===== config.mk =====
export PLATFORM = ihp-sg13g2
export DESIGN_NAME = serializer_param
export DESIGN_NICKNAME = d
export VERILOG_FILES = /design/src/rtl/serializer_param.sv
export SDC_FILE = /design/constraint.sdc
export NUM_CORES = 1
export LEC_CHECK = 0
export BUFFER_PORTS_ARGS = -buffer_cell sg13g2_buf_2
export CAP_MARGIN = 5
export CORE_MARGIN = 22
export CORE_UTILIZATION = 50
export DETAILED_ROUTE_END_ITERATION = 12
export GPL_TIMING_DRIVEN = 0
export PLACE_DENSITY = 0.68
export SLEW_MARGIN = 10
export SYNTH_ARGS = -nofsm -noshare
export SYNTH_HDL_FRONTEND = slang
export SYNTH_SLANG_ARGS = --single-unit

===== constraint.sdc =====
create_clock -name clk_i -period 2.5 [get_ports clk_i]
set_clock_uncertainty 0.15 [all_clocks]
set_input_delay 0.5 -clock clk_i [delete_from_list [all_inputs] [get_ports clk_i]]
set_output_delay 0.5 -clock clk_i [all_outputs]
set_load 0.05 [all_outputs]

===== src/rtl/serializer_param.sv =====
// serializer_param: parallel-to-serial shifter with per-word length, 1-deep hold register and zero-gap frames.
// Define SERIALIZER_PARITY_EN to append an even-parity bit after each frame's data bits.
module serializer_param #(
  parameter int DATA_W     = 8,
  parameter int LEN_W      = $clog2(DATA_W + 1),
  parameter int BIT_CYCLES = 1,
  parameter bit MSB_FIRST  = 1
) (
  input  logic              clk_i,
  input  logic              rst_ni,
  input  logic [DATA_W-1:0] data_i,
  input  logic [LEN_W-1:0]  len_i,
  input  logic              data_val_i,
  output logic              data_rdy_o,
  output logic              ser_data_o,
  output logic              ser_val_o,
  output logic              sof_o,
  output logic              eof_o,
  output logic              busy_o
);
  localparam int CNT_W = $clog2(BIT_CYCLES + 1);
  localparam logic [LEN_W-1:0] FULL_LEN = LEN_W'(DATA_W);
  localparam logic [CNT_W-1:0] CYC_LAST = CNT_W'(BIT_CYCLES - 1);
`ifdef SERIALIZER_PARITY_EN
  typedef enum logic [1:0] {IDLE, SHIFT, PARITY} state_t;
`else
  typedef enum logic [1:0] {IDLE, SHIFT} state_t;
`endif
  state_t            r_state, w_state;
  logic [DATA_W-1:0] r_shift, w_shift, r_hold_data;
  logic [LEN_W-1:0]  r_hold_len;
  logic              r_hold_full, r_rdy_en;
  logic [LEN_W:0]    r_left, w_left;
  logic [CNT_W-1:0]  r_cyc, w_cyc;
  logic              r_ser_data, w_ser_data, r_ser_val, w_ser_val;
  logic              r_sof, w_sof, r_eof, w_eof;
  logic              w_accept, w_bit_end, w_frame_end, w_slot;
  logic              w_from_hold, w_from_in, w_load, w_hold_full;
  logic [LEN_W-1:0]  w_in_len, w_ld_len;
  logic [DATA_W-1:0] w_ld_data, w_aligned, w_adv_shift;
  logic              w_adv_bit;
  assign w_in_len   = (len_i == '0 || len_i > FULL_LEN) ? FULL_LEN : len_i;
  assign data_rdy_o = r_rdy_en && !r_hold_full;
  assign w_accept   = data_val_i && data_rdy_o;
  assign w_bit_end  = r_cyc == '0;
`ifdef SERIALIZER_PARITY_EN
  logic r_par;
  assign w_frame_end = (r_state == PARITY) && w_bit_end;
`else
  assign w_frame_end = (r_state == SHIFT) && w_bit_end && r_left == (LEN_W+1)'(1);
`endif
  // The shifter is free in IDLE or on the closing edge of a frame; hold has priority.
  assign w_slot      = (r_state == IDLE) || w_frame_end;
  assign w_from_hold = w_slot && r_hold_full;
  assign w_from_in   = w_slot && !r_hold_full && w_accept;
  assign w_load      = w_from_hold || w_from_in;
  assign w_hold_full = (w_accept && !w_from_in) || (r_hold_full && !w_from_hold);
  assign w_ld_data   = w_from_hold ? r_hold_data : data_i;
  assign w_ld_len    = w_from_hold ? r_hold_len : w_in_len;
  // Align the word so the first bit sits at the shift-out end and unused bits drop away.
  assign w_aligned   = MSB_FIRST ? w_ld_data << (FULL_LEN - w_ld_len)
                                 : w_ld_data & ({DATA_W{1'b1}} >> (FULL_LEN - w_ld_len));
  assign w_adv_bit   = MSB_FIRST ? r_shift[DATA_W-1] : r_shift[0];
  assign w_adv_shift = MSB_FIRST ? r_shift << 1 : r_shift >> 1;
  assign ser_data_o  = r_ser_data;
  assign ser_val_o   = r_ser_val;
  assign sof_o       = r_sof;
  assign eof_o       = r_eof;
  assign busy_o      = (r_state != IDLE) || r_hold_full;
  always_comb begin
    w_state    = r_state;
    w_shift    = r_shift;
    w_left     = r_left;
    w_cyc      = r_cyc;
    w_ser_data = r_ser_data;
    w_ser_val  = r_ser_val;
    w_sof      = r_sof;
    w_eof      = r_eof;
    if (w_load) begin
      w_state    = SHIFT;
      w_shift    = MSB_FIRST ? w_aligned << 1 : w_aligned >> 1;
      w_ser_data = MSB_FIRST ? w_aligned[DATA_W-1] : w_aligned[0];
      w_ser_val  = 1'b1;
      w_sof      = 1'b1;
`ifdef SERIALIZER_PARITY_EN
      w_eof      = 1'b0;
`else
      w_eof      = w_ld_len == LEN_W'(1);
`endif
      w_left     = {1'b0, w_ld_len};
      w_cyc      = CYC_LAST;
    end else if (w_frame_end) begin
      w_state    = IDLE;
      w_shift    = '0;
      w_left     = '0;
      w_cyc      = '0;
      w_ser_data = 1'b0;
      w_ser_val  = 1'b0;
      w_sof      = 1'b0;
      w_eof      = 1'b0;
    end else if (r_state != IDLE) begin
      if (!w_bit_end) begin
        w_cyc = r_cyc - 1'b1;
      end else begin
        w_cyc = CYC_LAST;
        w_sof = 1'b0;
`ifdef SERIALIZER_PARITY_EN
        if (r_left == (LEN_W+1)'(1)) begin
          w_state    = PARITY;
          w_ser_data = r_par;
          w_eof      = 1'b1;
          w_left     = '0;
        end else begin
          w_ser_data = w_adv_bit;
          w_shift    = w_adv_shift;
          w_left     = r_left - 1'b1;
        end
`else
        w_ser_data = w_adv_bit;
        w_shift    = w_adv_shift;
        w_left     = r_left - 1'b1;
        w_eof      = r_left == (LEN_W+1)'(2);
`endif
      end
    end
  end
  always_ff @(posedge clk_i or negedge rst_ni) begin
    if (!rst_ni) begin
      r_state     <= IDLE;
      r_shift     <= '0;
      r_left      <= '0;
      r_cyc       <= '0;
      r_ser_data  <= 1'b0;
      r_ser_val   <= 1'b0;
      r_sof       <= 1'b0;
      r_eof       <= 1'b0;
      r_hold_data <= '0;
      r_hold_len  <= '0;
      r_hold_full <= 1'b0;
      r_rdy_en    <= 1'b0;
    end else begin
      r_state     <= w_state;
      r_shift     <= w_shift;
      r_left      <= w_left;
      r_cyc       <= w_cyc;
      r_ser_data  <= w_ser_data;
      r_ser_val   <= w_ser_val;
      r_sof       <= w_sof;
      r_eof       <= w_eof;
      r_hold_full <= w_hold_full;
      r_rdy_en    <= 1'b1;
      if (w_accept && !w_from_in) begin
        r_hold_data <= data_i;
        r_hold_len  <= w_in_len;
      end
    end
  end
`ifdef SERIALIZER_PARITY_EN
  always_ff @(posedge clk_i or negedge rst_ni) begin
    if (!rst_ni) r_par <= 1'b0;
    else if (w_load) r_par <= ^w_aligned;
  end
`endif
endmodule


; ---- Yosys cells after proc, flatten, opt, wreduce, memory -nomap -nowiden
; Cells that the tools add are included.
[op_classes]
n_eq_ne = 5
add_sub_neg = 3
reduce_logical = 23
shifts = 1
n_bitwise = 1
magnitude_cmp = 1
muxes = 31
[op_table]
columns = op, n
row1 = $mux W8, 5
row2 = $mux W5, 4
row3 = $mux W1, 18
row4 = $logic_and A1 B1 Y1, 9
row5 = $mux W4, 2
row6 = $shl A8 B4 Y8, 1
row7 = $eq A5 B1 Y1 const B, 1
row8 = $eq A5 B2 Y1 const B, 1
row9 = $logic_or A1 B1 Y1, 5
row10 = $sub A5 B1 Y5 const B, 1
row11 = $eq A4 B1 Y1 const B, 1
row12 = $gt A4 B4 Y1 const B, 1
row13 = $logic_not A4 Y1, 1
row14 = $mux W2, 2
row15 = $reduce_bool A2 Y1, 2
row16 = $sub A4 B4 Y4 const A, 1
row17 = $logic_not A1 Y1, 3
row18 = $ne A3 B1 Y1 const B, 1
row19 = $reduce_bool A3 Y1, 1
row20 = $eq A2 B1 Y1 const B, 1
row21 = $logic_not A2 Y1, 1
row22 = $reduce_and A2 Y1, 1
row23 = $not A1 Y1, 1
row24 = $sub A1 B1 Y1 const B, 1
[totals]
out_inout_bits = 6
register_bits = 34
word_cells = 77
inputBits = 15

; ---- Longest topological paths before layout
; Gate-level depths: netlist of run 1.
[depth]
depth_word = 9
mapped_depth = 9
ltp_nobuf = 6

; ---- Worst setup path after synthesis of run 1
; No wires, ideal clock.
[synth_timing]
path_kind = input -> register
startpoint = in len_i[0]
endpoint = reg r_shift[7]
path_buffers = 2
t_arrival_ps = 1258
required_ps = 2222
setup_ps = 128
slack_ps = 963
cell_stages = 8
path_cell_list = buf_8 -> nor2b_1 -> buf_2 -> nor2_1 -> a221oi_1 -> a221oi_1 -> a221oi_1 -> a22oi_1
[synth_between]
elab_chain_cells = 7
elab_cells_between_ends = 8
cone_classes = add/sub (1) / order compare (1) / shift (1) / mux (3) / reduce/logical (2)
[synth_lines]
columns = element, line
row1 = "start, declared", 12  ; input logic [LEN_W-1:0] len_i,
row2 = $gt A4 B4 Y1 / $logic_not A4 Y1 (equally long branches), 42  ; assign w_in_len = (len_i == '0 || len_i > FULL_LEN) ? FULL_LEN : len_i;
row3 = $logic_or A1 B1 Y1, 42
row4 = $mux W4 *, 42
row5 = $mux W4 *, 59  ; assign w_ld_len = w_from_hold ? r_hold_len : w_in_len;
row6 = $sub A4 B4 Y4 *, n/a
row7 = $shl A8 B4 Y8 *, 61  ; assign w_aligned = MSB_FIRST ? w_ld_data << (FULL_LEN - w_ld_len)
row8 = $mux W8 *, 79  ; if (w_load) begin
row9 = "end signal, assigned", 143  ; r_shift <= w_shift;
row10 = "end, declared", 30  ; logic [DATA_W-1:0] r_shift, w_shift, r_hold_data;
; Every way passes the cells marked *; elsewhere a longest branch is shown, timed or not.
; A chain may end at the register's enable or synchronous reset.

; ---- Worst setup path after layout of run 1
[layout_timing]
startpoint = reg r_left[4]
endpoint = reg r_shift[5]
[layout_between]
elab_chain_cells = 8
elab_cells_between_ends = 16
cone_classes = add/sub (1) / eq/ne (2) / shift (1) / mux (4) / reduce/logical (8)
[layout_lines]
columns = element, line
row1 = "start, declared", 33  ; logic [LEN_W:0] r_left, w_left;
row2 = "start signal, assigned", 144  ; r_left <= w_left;
row3 = $eq A5 B1 Y1 *, 50  ; assign w_frame_end = (r_state == SHIFT) && w_bit_end && r_left == (LEN_W+1)'(1);
row4 = $logic_and A1 B1 Y1 *, 50
row5 = $logic_or A1 B1 Y1, 53  ; assign w_slot = (r_state == IDLE) || w_frame_end;
row6 = $logic_and A1 B1 Y1 (on tied branches), "54, 55"
row7 = $mux W4 / $logic_and A1 B1 Y1 (equally long branches), "59, 55"
row8 = $sub A4 B4 Y4 / $logic_or A1 B1 Y1 (equally long branches), n/a
row9 = "$shl A8 B4 Y8, or another cell as far along", 61
row10 = $mux W8 / $reduce_and A2 Y1 (equally long branches), n/a
; Marks and branches as above.

==> impl_results.md, run 1 <==
- Final Hold Viols: 0
- Core area: 7679 um^2
- Max clock buf depth: 2
- Post-Route WL: 7705 um
- Min-delay worst type: register to register
- Syn_nets: 272
- Die height: 132.5 um
- Seq pwr share: 51.1%
- Post-synth top area share: 37.52%
- Peak VDD IR: 3.084 mV
- Fmax: 569.6 MHz
- Seq/Total Area, Yosys: 37.52%
- Clock Sinks: 30
- CTS Root Cell: buf_4
- Total global routing overflow: 0
- Worst skew pair latency: 220 ps
- Power Total: 1.897 mW
- Crit path launch type: register
- PostCTS Resize Cnt: 0
- Outcome: finished clean
- Synth Instances: 257
- WP data required: 2440 ps
- Ys Warns: 1
- # DRC: 0
- Cts bufs inserted: 9
- Fin util: 56.81%
- CTS tree: built
- Synth cell count leaders: dfrbpq_1 (30), nand2_1 (30), mux2_1 (27), o21ai_1 (24)
- Post-DP HPWL: 6034 um
- Area growth syn-to-layout: 11.35%
- Routability congestion estimate: 0.5154
- Largest net degree at the start of global routing: 9
- CP bufs+invs: 3
- Io pins: 21
- Design area: 4362 um^2
- FP Rows: 23
- Initial Util: 51.02%
- Tmin final: 1756 ps
- Lkg Pwr: 227.8 nW
- Placed insts: 294
- Count of cell types in the netlist: 36
- First-pass GRT wire length: 12,180 um
- Worst-path clk slew: 40 ps
- Via count: 2,013
- Register bit total from synthesis: 30
- Final ANT Viol Nets: 0
- Critical path's largest stage delay: 250 ps
- Part of the power in the clock network: 13.0%
- Logic gate share of total power: 35.9%
- Post-Syn Area per Cell: 15.24 um^2
- Worst path cell trace: or3_1, o21ai_1, buf_4, buf_16, buf_1, mux2_2, mux4_1, nand2_1, a22oi_1
- Sw Ratio: 29.57%
- DP Area: 4220 um^2
- CP arrival: 1700 ps
- # diodes: 0
- Synth area leaders: dfrbpq_1 (38%), mux2_1 (13%), nand2_1 (5.6%), o21ai_1 (5.6%), nand3_1 (3.2%)
- Setup CP Type: register to register
- Vias in the first global route: 2,032
- Max-slew violation count: 0
- Final setup viols: 0
- H-tree Lvls: 3
- # fillers: 440
- Leading area contributor after synthesis: dfrbpq_1
- Max-Cap Viols: 0
- DR iter-0 viols: 120
- Setup TNS Final: 0 ps
- Internal cell power: 1.336 mW
- # Taps: 0
- Die W: 132.5 um
- Worst rel slew slack: 90.23%
- Initial DRT Pass Iterations: 4
- Critical Path Slowest Stage Cell: mux2_2
- Nets@finish: 320
- Crit. path cell count: 9
- Layout cell share with drive strength beyond 1: 14.43%
- Vias/cell: 6.600
- Crit-path max FO: 8
- Port bufs: 19
- Post-CTS Repair Setup Buffers: 0
- RSZ-0062 raised after global routing: no
- GRT Total Usage: 6.212%
- Delay-heaviest family, CP: buffers and inverters
- Period utilisation layout: 70.22%
- Post-CTS Hold Buffers: 0
- PD cells: 434.8 nW/um^2
- Post-Synthesis Cell Area: 3917 um^2
- Initial antenna violation count: 0
- Worst reg2reg path depth: 9
- Worst Setup End Kind: register
- Per-cell routed wire length: 25.26 um
- WHS Path Cells: 2
- Non-Filler Instances: 305
- Die ar.: 17,560 um^2
- NetSw: 560.9 uW
- Max-fanout violation count: 0
- Top FF cell, synth: dfrbpq_1
- Worst slew pin tran: 245.1 ps
[power groups by stage]
stage	clock, mW	sequential, mW	combinational (mW)
6_report	0.247	0.969	0.680
5_1_grt	0.275	0.982	0.739
4_1_cts	0.254	0.969	0.677
3_5_place_dp	0	0.975	0.674
3_3_place_gp	0	0.975	0.643
2_1_floorplan	0	0.966	0.507
[area by class of cell]
cell class	instances	area [um^2]	share of cell area, %
multi-input cells	196	2174	49.83
plain buffers	16	190.5	4.368
flip-flops and latches	30	1470	33.69
repair buffers	37	303.0	6.947
tie cells	1	7.258	0.1664
clock inverters	2	10.89	0.2496
inverters	14	76.20	1.747
clock buffers	9	130.6	2.995
[path summary, 6_finish.rpt]
| path | startpoint | endpoint | slack, ps |
|---|---|---|---|
| min | eof_o | eof_o | 130 |
| max in group asynchronous | rst_ni | eof_o | 1330 |
| max | r_left[4] | r_shift[5] | 740 |
| max reg2reg | r_left[4] | r_shift[5] | 740 |
| min reg2reg | eof_o | eof_o | 130 |
| min in group asynchronous | rst_ni | r_hold_data[7] | 560 |
[through the flow]
stage          worst slack (ps)  hold slack, ps
2_1_floorplan             963.5           125.1
3_3_place_gp              764.7           126.7
3_5_place_dp              655.8           130.9
4_1_cts                   747.4           141.6
5_1_grt                   684.8           156.0
6_report                  744.5           134.6
[placed cells by master, fill, tap and decap left out, drive strengths merged, types with 4 or more instances in the layout]
cell type / count
buf: 62
nand2: 31
dfrbpq: 30
mux2: 29
o21ai: 24
inv: 16
nand3: 14
nor2: 14
nor2b: 12
a21oi: 12
nand2b: 11
a22oi: 11
a221oi: 6
nor3: 6
or2: 4
xnor2: 4
[flip-flops by register name (all words and copies together), names as in the netlist]
| register | flops |
|---|---|
| r_rdy_en | 1 |
| ser_val_o | 1 |
| r_hold_data | 8 |
| sof_o | 1 |
| r_shift | 7 |
| r_left | 5 |
| r_hold_len | 4 |
| ser_data_o | 1 |
| eof_o | 1 |
| r_hold_full | 1 |
[kinds of logic (layout without fill, tap and decap cells)]
group           after synthesis  after routing  share of synthesized area [%]
compound gates               55             55                          14.40
xor+xnor                      5              5                          1.853
buf+inv                      30             78                          6.809
flops                        30             30                          37.52
mux                          31             31                          15.47
other cells                   1              1                         0.1853
simple gates                105            105                          23.76
[worst reg2reg max path, stage by stage (launching register included)]
cell,delay (ps)
dfrbpq_1,210
or3_1,170
o21ai_1,150
buf_4,160
buf_16,80
buf_1,190
mux2_2,250
mux4_1,130
nand2_1,60
a22oi_1,80
[layer usage]
layer | GRT usage (%) | wire length (um) | vias up
Metal1 | - | - | 1021
Metal2 | 15.83 | 3850 | 946
Metal3 | 9.758 | 3562 | 46
Metal4 | 0 | 293 | 0
Metal5 | 0 | 0 | -
(Power assumes the default switching activity.)
==> run 2, diff against run 1 <==
--- a/config.mk
+++ b/config.mk
@@ -11,7 +11,7 @@
 export CORE_UTILIZATION = 50
 export DETAILED_ROUTE_END_ITERATION = 12
 export GPL_TIMING_DRIVEN = 0
-export PLACE_DENSITY = 0.68
+export PLACE_DENSITY = 0.7
 export SLEW_MARGIN = 10
 export SYNTH_ARGS = -nofsm -noshare
 export SYNTH_HDL_FRONTEND = slang
==> constraint.sdc (replaced) <==
create_clock -name clk_i -period 1.55 [get_ports clk_i]
set_clock_uncertainty 0.15 [all_clocks]
set_input_delay 0.31 -clock clk_i [delete_from_list [all_inputs] [get_ports clk_i]]
set_output_delay 0.31 -clock clk_i [all_outputs]
set_load 0.05 [all_outputs]
==> run 2 against run 1 <==
Flip-flop and latch count unchanged. Clock power up 65%. Fmax up 12%. Combinational power up 85%. Setup slack worse by 760 ps. The run now ends with negative setup slack unresolved. Sequential share of layout area down 1.7 points. Final area up 5.8%. Register-to-register slack worse by 760 ps. Clock-buffer cell count unchanged.
==> impl_results.md, run 2 (synthesis gave the netlist of run 1 again) <==
- Period utilisation layout: 100.7% (was 70.22%)
- Die height: 132.5 um (unchanged)
- Nets@finish: 337 (was 320)
- Initial antenna violation count: 0 (unchanged)
- Lkg Pwr: 214.5 nW (was 227.8 nW)
- Delay-heaviest family, CP: compound AO/OA/AOI/OAI gates (was buffers and inverters)
- Fmax: 640.6 MHz (was 569.6 MHz)
- RSZ-0062 raised after global routing: yes (was no)
- Setup CP Type: register to register (unchanged)
- H-tree Lvls: 3 (unchanged)
- Top Registers: r_hold_data (8), r_shift (7), r_left (5) (unchanged)
- FP Rows: 23 (unchanged)
- WP data required: 1480 ps (was 2440 ps)
- # diodes: 0 (unchanged)
- Critical Path Slowest Stage Cell: mux2_2 (unchanged)
- # Taps: 0 (unchanged)
- Area growth syn-to-layout: 17.83% (was 11.35%)
- PD cells: 696.9 nW/um^2 (was 434.8 nW/um^2)
- DR iter-0 viols: 169 (was 120)
- Worst skew pair latency: 220 ps (about the same)
- CP bufs+invs: 2 (was 3)
- Tmin final: 1561 ps (was 1756 ps)
- Setup TNS Final: -10.93 ps (was 0 ps)
- Cts bufs inserted: 9 (unchanged)
- Max clock buf depth: 2 (unchanged)
- Clock Sinks: 30 (unchanged)
- Critical path's largest stage delay: 230 ps (was 250 ps)
- Layout cell share with drive strength beyond 1: 18.63% (was 14.43%)
- Initial Util: 51.02% (unchanged)
- R2r setup slk: -10 ps (was 740 ps)
- GRT Total Usage: 6.675% (was 6.212%)
- CP arrival: 1500 ps (was 1700 ps)
- Worst-path clk slew: 40 ps (about the same)
- Worst path cell trace: or3_1, o21ai_1, buf_4, buf_8, mux2_2, o21ai_1, nand4_1, o21ai_1 (was or3_1, o21ai_1, buf_4, buf_16, buf_1, mux2_2, mux4_1, nand2_1, a22oi_1)
- Crit path launch type: register (unchanged)
- WL Metal2: 4086 um (was 3850 um)
- Outcome: finished with violations (was finished clean)
- Post-Route WL: 8443 um (was 7705 um)
- First-pass GRT wire length: 13,080 um (was 12,180 um)
- CTS tree: built (unchanged)
- Max-slew violation count: 0 (unchanged)
- Vias/cell: 6.627 (was 6.600)
- Final Hold Viols: 0 (unchanged)
- Most common cell on crit path: o21ai_1
- Commonest cells after routing, fill and taps aside: buf_1 (35), nand2_1 (29), buf_2 (28), mux2_1 (27), dfrbpq_1 (25) (was nand2_1 (30), dfrbpq_1 (30), buf_1 (27), mux2_1 (27), o21ai_1 (24))
- Post-CTS Hold Buffers: 0 (unchanged)
- Max FFs per register: 8 (unchanged)
- Largest net degree at the start of global routing: 9 (unchanged)
- Failing checks: negative setup slack
- Crit-path max FO: 6 (was 8)
- Via count: 2,134 (was 2,013)
- Total global routing overflow: 0 (unchanged)
- Final ANT Viol Nets: 0 (unchanged)
- Worst rel slew slack: 88.00% (was 90.23%)
- Io pins: 21 (unchanged)
- Max-Cap Viols: 0 (unchanged)
- Min-delay worst type: register to register (unchanged)
- Post-DP HPWL: 6352 um (was 6034 um)
- Commonest non-fill, non-tap cell in the layout: buf_1
- Peak VDD IR: 5.898 mV (was 3.084 mV)
- Die W: 132.5 um (unchanged)
- Final setup margin: -10.93 ps (was 744.5 ps)
- # DRC: 0 (unchanged)
- Register with the highest flop count: r_hold_data (unchanged)
- Routability congestion estimate: 0.5063 (was 0.5154)
- Metal4 wire len: 464 um (was 293 um)
- Max-fanout violation count: 0 (unchanged)
- Worst slew pin tran: 300.8 ps (was 245.1 ps)
- Core area: 7679 um^2 (unchanged)
- Initial DRT Pass Iterations: 4 (unchanged)
- Final setup viols: 1 (was 0)
- CTS Root Cell: buf_4 (unchanged)
- Die ar.: 17,560 um^2 (unchanged)
- # fillers: 435 (was 440)
- Port bufs: 19 (unchanged)
- Per-cell routed wire length: 26.22 um (was 25.26 um)
- Metal3 WL: 3891 um (was 3562 um)
- Worst Setup End Kind: register (unchanged)
- Power Total: 3.217 mW (was 1.897 mW)
- Vias in the first global route: 2,124 (was 2,032)
==> run 2: cell types whose count changed in the layout (fill, tap and decap cells not counted), moves of 2 or more <==
cell      delta
buf_8        +2
dfrbpq_1     -5
buf_1        +8
buf_2        +6
dfrbpq_2     +5
buf_16       +2
==> run 2: cell type report <==
cell class	instances	area, um^2	area share, %
Multi-Input combinational cell	196	2183	47.29
Sequential cell	30	1479	32.04
Timing Repair Buffer	54	529.8	11.48
Buffer	16	199.6	4.324
Clock buffer	9	130.6	2.830
Inverter	14	76.20	1.651
Clock inverter	2	10.89	0.2358
Tie cell	1	7.258	0.1572
==> run 2: tightest hold or removal path: cells and delay by family, from the launching register on <==
| kind | cells | cell delay (ps) |
|---|---|---|
| AO/OA/AOI/OAI | 1 | 40 |
| flip-flops | 1 | 180 |
| AND/OR/NAND/NOR | 1 | 30 |
==> run 2: path summary, 6_finish.rpt <==
kind                            from          to  depth (start not counted)
min in group asynchronous     rst_ni  r_shift[7]                          2
max reg2reg                r_left[4]  ser_data_o                          8
min                            eof_o       eof_o                          2
max                        r_left[4]  ser_data_o                          8
min reg2reg                    eof_o       eof_o                          2
max in group asynchronous     rst_ni       eof_o                          4
==> run 2: per-stage QoR <==
step	instance area (um^2)	cells	worst slack [ps]	utilization [%]	hold WS [ps]
floorplan	3917	257	198.7	-	125.1
global placement	4090	276	17.77	53.26	123.0
detailed placement	4228	295	-182.7	55.06	124.9
CTS	4465	313	1.908	58.15	134.7
global route	4616	322	-86.59	60.11	121.0
finish	4616	322	-10.93	60.11	129.7
==> run 2: what timing repair did <==
item | in CTS | in global routing
pin swaps | 4 | 9
setup buffers | 7 | 9
setup endpoints to repair | 7 | 12
resized for setup | 13 | 10
==> run 2: report_power, final <==
part           total [mW]  internal, mW  switching, mW
combinational        1.26         0.620          0.637
clock               0.408         0.216          0.193
sequential           1.55          1.42          0.131
total                3.22          2.26          0.960
==> run 2: metal layers <==
layer   part of all wire, %  track usage [%]  up-vias
Metal1                    -                -     1060
Metal2                   48            16.34      995
Metal3                   46            10.75       79
Metal4                  5.5           0.3219        0
Metal5                    0                0        -
==> run 3, diff against run 2 <==
--- a/config.mk
+++ b/config.mk
@@ -5,13 +5,14 @@
 export SDC_FILE = /design/constraint.sdc
 export NUM_CORES = 1
 export LEC_CHECK = 0
+export ABC_AREA = 1
 export BUFFER_PORTS_ARGS = -buffer_cell sg13g2_buf_2
 export CAP_MARGIN = 5
 export CORE_MARGIN = 22
 export CORE_UTILIZATION = 50
 export DETAILED_ROUTE_END_ITERATION = 12
 export GPL_TIMING_DRIVEN = 0
-export PLACE_DENSITY = 0.7
+export PLACE_DENSITY = 0.72
 export SLEW_MARGIN = 10
 export SYNTH_ARGS = -nofsm -noshare
 export SYNTH_HDL_FRONTEND = slang
==> run 3 against run 2 <==
The run still ends with negative setup slack unresolved. Clock power grew 9.6%. Synthesized cell count shrank 1.9%. Power grew 2.0%. Sequential power is essentially flat. Hold slack lost 14 ps. Wire length shrank 12%. Combinational power is essentially flat. Non-clock buffer count grew 32. Setup slack lost 140 ps. Flip-flop and latch count is the same. Die area shrank 10%. Critical endpoint unchanged.
==> impl_results.md, run 3 <==
- CP bufs+invs: 4 (was 2)
- DR iter-0 viols: 165 (was 169)
- Post-synth top area share: 44.00% (was 37.52%)
- Initial DRT Pass Iterations: 4 (unchanged)
- Crit path launch type: register (unchanged)
- Port bufs: 20 (was 19)
- Min-delay worst type: input pin to register (was register to register)
- Area growth syn-to-layout: 32.86% (was 17.83%)
- Leading area contributor after synthesis: dfrbpq_1 (unchanged)
- # diodes: 0 (unchanged)
- Post-Route WL: 7388 um (was 8443 um)
- Worst reg2reg path depth: 14 (was 8)
- Tmin final: 1704 ps (was 1561 ps)
- RR Endpoint: ser_data_o (unchanged)
- Total global routing overflow: 0 (unchanged)
- First-pass GRT wire length: 11,590 um (was 13,080 um)
- HP Start: data_i[6] (was eof_o)
- Syn_nets: 267 (was 272)
- Ys Warns: 1 (unchanged)
- Fmax: 587.0 MHz (was 640.6 MHz)
- Setup CP Type: register to register (unchanged)
- Max FFs per register: 8 (unchanged)
- GRT Total Usage: 6.638% (was 6.675%)
- Routability congestion estimate: 0.4923 (was 0.5063)
- Most common cell on crit path: nand2_2 (was o21ai_1)
- Final setup viols: 9 (was 1)
- Cts bufs inserted: 9 (unchanged)
- Crit-path max FO: 7 (was 6)
- Count of cell types in the netlist: 23 (was 36)
- Largest net degree at the start of global routing: 9 (unchanged)
- Initial antenna violation count: 0 (unchanged)
- CTS tree: built (unchanged)
- Worst slew pin tran: 228.5 ps (was 300.8 ps)
- Die W: 125.7 um (was 132.5 um)
- Io pins: 21 (unchanged)
- FP Rows: 21 (was 23)
- Lkg Pwr: 151.1 nW (was 214.5 nW)
- # DRC: 0 (unchanged)
- Layout cell share with drive strength beyond 1: 23.63% (was 18.63%)
- Peak VDD IR: 8.708 mV (was 5.898 mV)
- CTS Root Cell: buf_4 (unchanged)
- Final ANT Viol Nets: 0 (unchanged)
- # Taps: 0 (unchanged)
- Top Registers: r_hold_data (8), r_shift (7), r_left (5) (unchanged)
- Per-cell routed wire length: 20.30 um (was 26.22 um)
- Failing checks: negative setup slack (unchanged)
- Core area: 6477 um^2 (was 7679 um^2)
- Worst skew pair latency: 230 ps (was 220 ps)
- Worst rel slew slack: 90.89% (was 88.00%)
- Clock Sinks: 30 (unchanged)
- Via count: 2,053 (was 2,134)
- Setup TNS Final: -1160 ps (was -10.93 ps)
- Seq/Total Area, Yosys: 44.00% (was 37.52%)
- Worst path cell trace: nor3_2, buf_1, nand2_2, nand2_2, nand2_2, buf_2, nand2_2, nand2_2, buf_1, buf_1, xnor2_1, nand3_1, nand3_1, a21oi_1 (was or3_1, o21ai_1, buf_4, buf_8, mux2_2, o21ai_1, nand4_1, o21ai_1)
- Worst Setup End Kind: register (unchanged)
- Initial Util: 51.57% (was 51.02%)
- Placed insts: 283 (was 295)
- WP data required: 1500 ps (was 1480 ps)
- Max-slew violation count: 0 (unchanged)
- Vias in the first global route: 1,928 (was 2,124)
- Register bit total from synthesis: 30 (unchanged)
- Max-Cap Viols: 0 (unchanged)
- Top FF cell, synth: dfrbpq_1 (unchanged)
- Commonest non-fill, non-tap cell in the layout: buf_1 (unchanged)
- Worst Hold End: r_hold_data[6] (was eof_o)
- Post-Syn Area per Cell: 13.26 um^2 (was 15.24 um^2)
- Critical path's largest stage delay: 190 ps (was 230 ps)
- Vias/cell: 5.640 (was 6.627)
- Post-Synthesis Cell Area: 3340 um^2 (was 3917 um^2)
- Synth area leaders: dfrbpq_1 (44%), nand2_1 (17%), nand3_1 (6.2%), a21oi_1 (5.7%), nor2_1 (4.8%) (was dfrbpq_1 (38%), mux2_1 (13%), nand2_1 (5.6%), o21ai_1 (5.6%), nand3_1 (3.2%))
- Reg2reg start: r_left[2] (was r_left[4])
- WHS Path Cells: 3 (was 2)
- RSZ-0062 raised after global routing: yes (unchanged)
- Die height: 125.7 um (was 132.5 um)
- Outcome: finished with violations (unchanged)
- Non-Filler Instances: 364 (was 322)
- Register with the highest flop count: r_hold_data (unchanged)
- Synth Instances: 252 (was 257)
- Delay-heaviest family, CP: simple AND/OR/NAND/NOR gates (was compound AO/OA/AOI/OAI gates)
- Synth cell count leaders: nand2_1 (77), dfrbpq_1 (30), inv_1 (23), nand3_1 (23), nor2_1 (22) (was dfrbpq_1 (30), nand2_1 (30), mux2_1 (27), o21ai_1 (24))
- Max clock buf depth: 2 (unchanged)
- Final Hold Viols: 0 (unchanged)
- Die ar.: 15,810 um^2 (was 17,560 um^2)
- Final setup margin: -153.5 ps (was -10.93 ps)
- R2r setup slk: -150 ps (was -10 ps)
- Most frequent cell after synthesis: nand2_1
- Worst-path clk slew: 40 ps (about the same)
- Commonest cells after routing, fill and taps aside: buf_1 (73), nand2_1 (65), buf_2 (29), dfrbpq_1 (24), nand3_1 (23) (was buf_1 (35), nand2_1 (29), buf_2 (28), mux2_1 (27), dfrbpq_1 (25))
- Post-DP HPWL: 4796 um (was 6352 um)
- Max-fanout violation count: 0 (unchanged)
- Nets@finish: 374 (was 337)
- PD cells: 739.2 nW/um^2 (was 696.9 nW/um^2)
- H-tree Lvls: 3 (unchanged)
- Post-CTS Hold Buffers: 0 (unchanged)
- CP arrival: 1650 ps (was 1500 ps)
- Period utilisation layout: 109.9% (was 100.7%)
- Critical Path Slowest Stage Cell: dfrbpq_2 (was mux2_2)
-- run 3: cell count changes in the layout (fill, tap and decap cells not counted), moves of 11 or more --
| cell | change |
|---|---|
| nand2_1 | +36 |
| nand2_2 | +17 |
| buf_1 | +38 |
| o21ai_1 | -11 |
| nand2b_1 | -11 |
| mux2_1 | -19 |
-- run 3: through the flow --
| step | setup WS, ps | utilization [%] | area (um^2) | hold WS [ps] | total power [mW] |
|---|---|---|---|---|---|
| after floorplan | -55.65 | - | 3353 | 118.6 | 2.233 |
| after global placement | -181.4 | 54.57 | 3534 | 129.6 | 2.424 |
| after detailed placement | -371.7 | 55.80 | 3614 | 133.1 | 2.479 |
| after CTS | -94.17 | 65.52 | 4244 | 101.0 | 3.149 |
| after global routing | -295.3 | 68.52 | 4438 | 102.2 | 3.474 |
| final | -153.5 | 68.52 | 4438 | 115.8 | 3.280 |
-- run 3: how the worst max path moves through the flow --
stage / startpoint / slack, ps / cells after the start / to
floorplan: r_rdy_en / -60 / 12 / r_shift[3]
global placement: r_left[1] / -180 / 14 / r_shift[5]
detailed placement: r_left[1] / -370 / 15 / ser_data_o
CTS: r_left[1] / -90 / 14 / ser_data_o
global route: r_left[2] / -300 / 15 / r_shift[3]
finish: r_left[2] / -150 / 14 / ser_data_o
-- run 3: power breakdown --
part           internal (mW)  total (mW)  switching [mW]
logic                  0.556        1.25           0.696
registers               1.47        1.58           0.115
clock network          0.252       0.447           0.195
-- run 3: timing repair --
item                       CTS  global route
gates cloned                 0             0
resized for setup           22            18
pin swaps                   17            17
setup endpoints to repair   25            13
setup buffers               47            19
-- run 3: layout make-up --
type / instances / area (um^2)
fillers: 344 / 2039
multi-input cells: 189 / 1745
flip-flops and latches: 30 / 1481
repair buffers: 96 / 803.8
clock buffers: 14 / 166.9
inverters: 26 / 161.5
plain buffers: 6 / 61.69
clock inverters: 2 / 10.89
tie cells: 1 / 7.258
-- run 3: logic make-up after synthesis --
kind of cell / count (synthesis) / share of synthesized area [%]
AND/OR/NAND/NOR: 140 / 33.73
buffers and inverters: 32 / 5.758
multiplexers: 8 / 4.346
AO/OA/AOI/OAI: 39 / 11.08
flip-flops: 30 / 44.00
other: 1 / 0.2173
XOR/XNOR: 2 / 0.8691
-- run 3: worst reg2reg max path: stages, from the launching register on --
cell and delay (ps):
dfrbpq_2 190, nor3_2 100, buf_1 100, nand2_2 60, nand2_2 70, nand2_2 120, buf_2 120, nand2_2 40
nand2_2 60, buf_1 80, buf_1 90, xnor2_1 140, nand3_1 70, nand3_1 100, a21oi_1 80
-- run 3: routing by layer --
layer,GRT usage (%),vias up,wire length [um]
Metal2,17.44,903,3721
Metal5,0,-,1
Metal3,9.457,92,3047
Metal1,-,1056,-
Metal4,0.8089,2,617
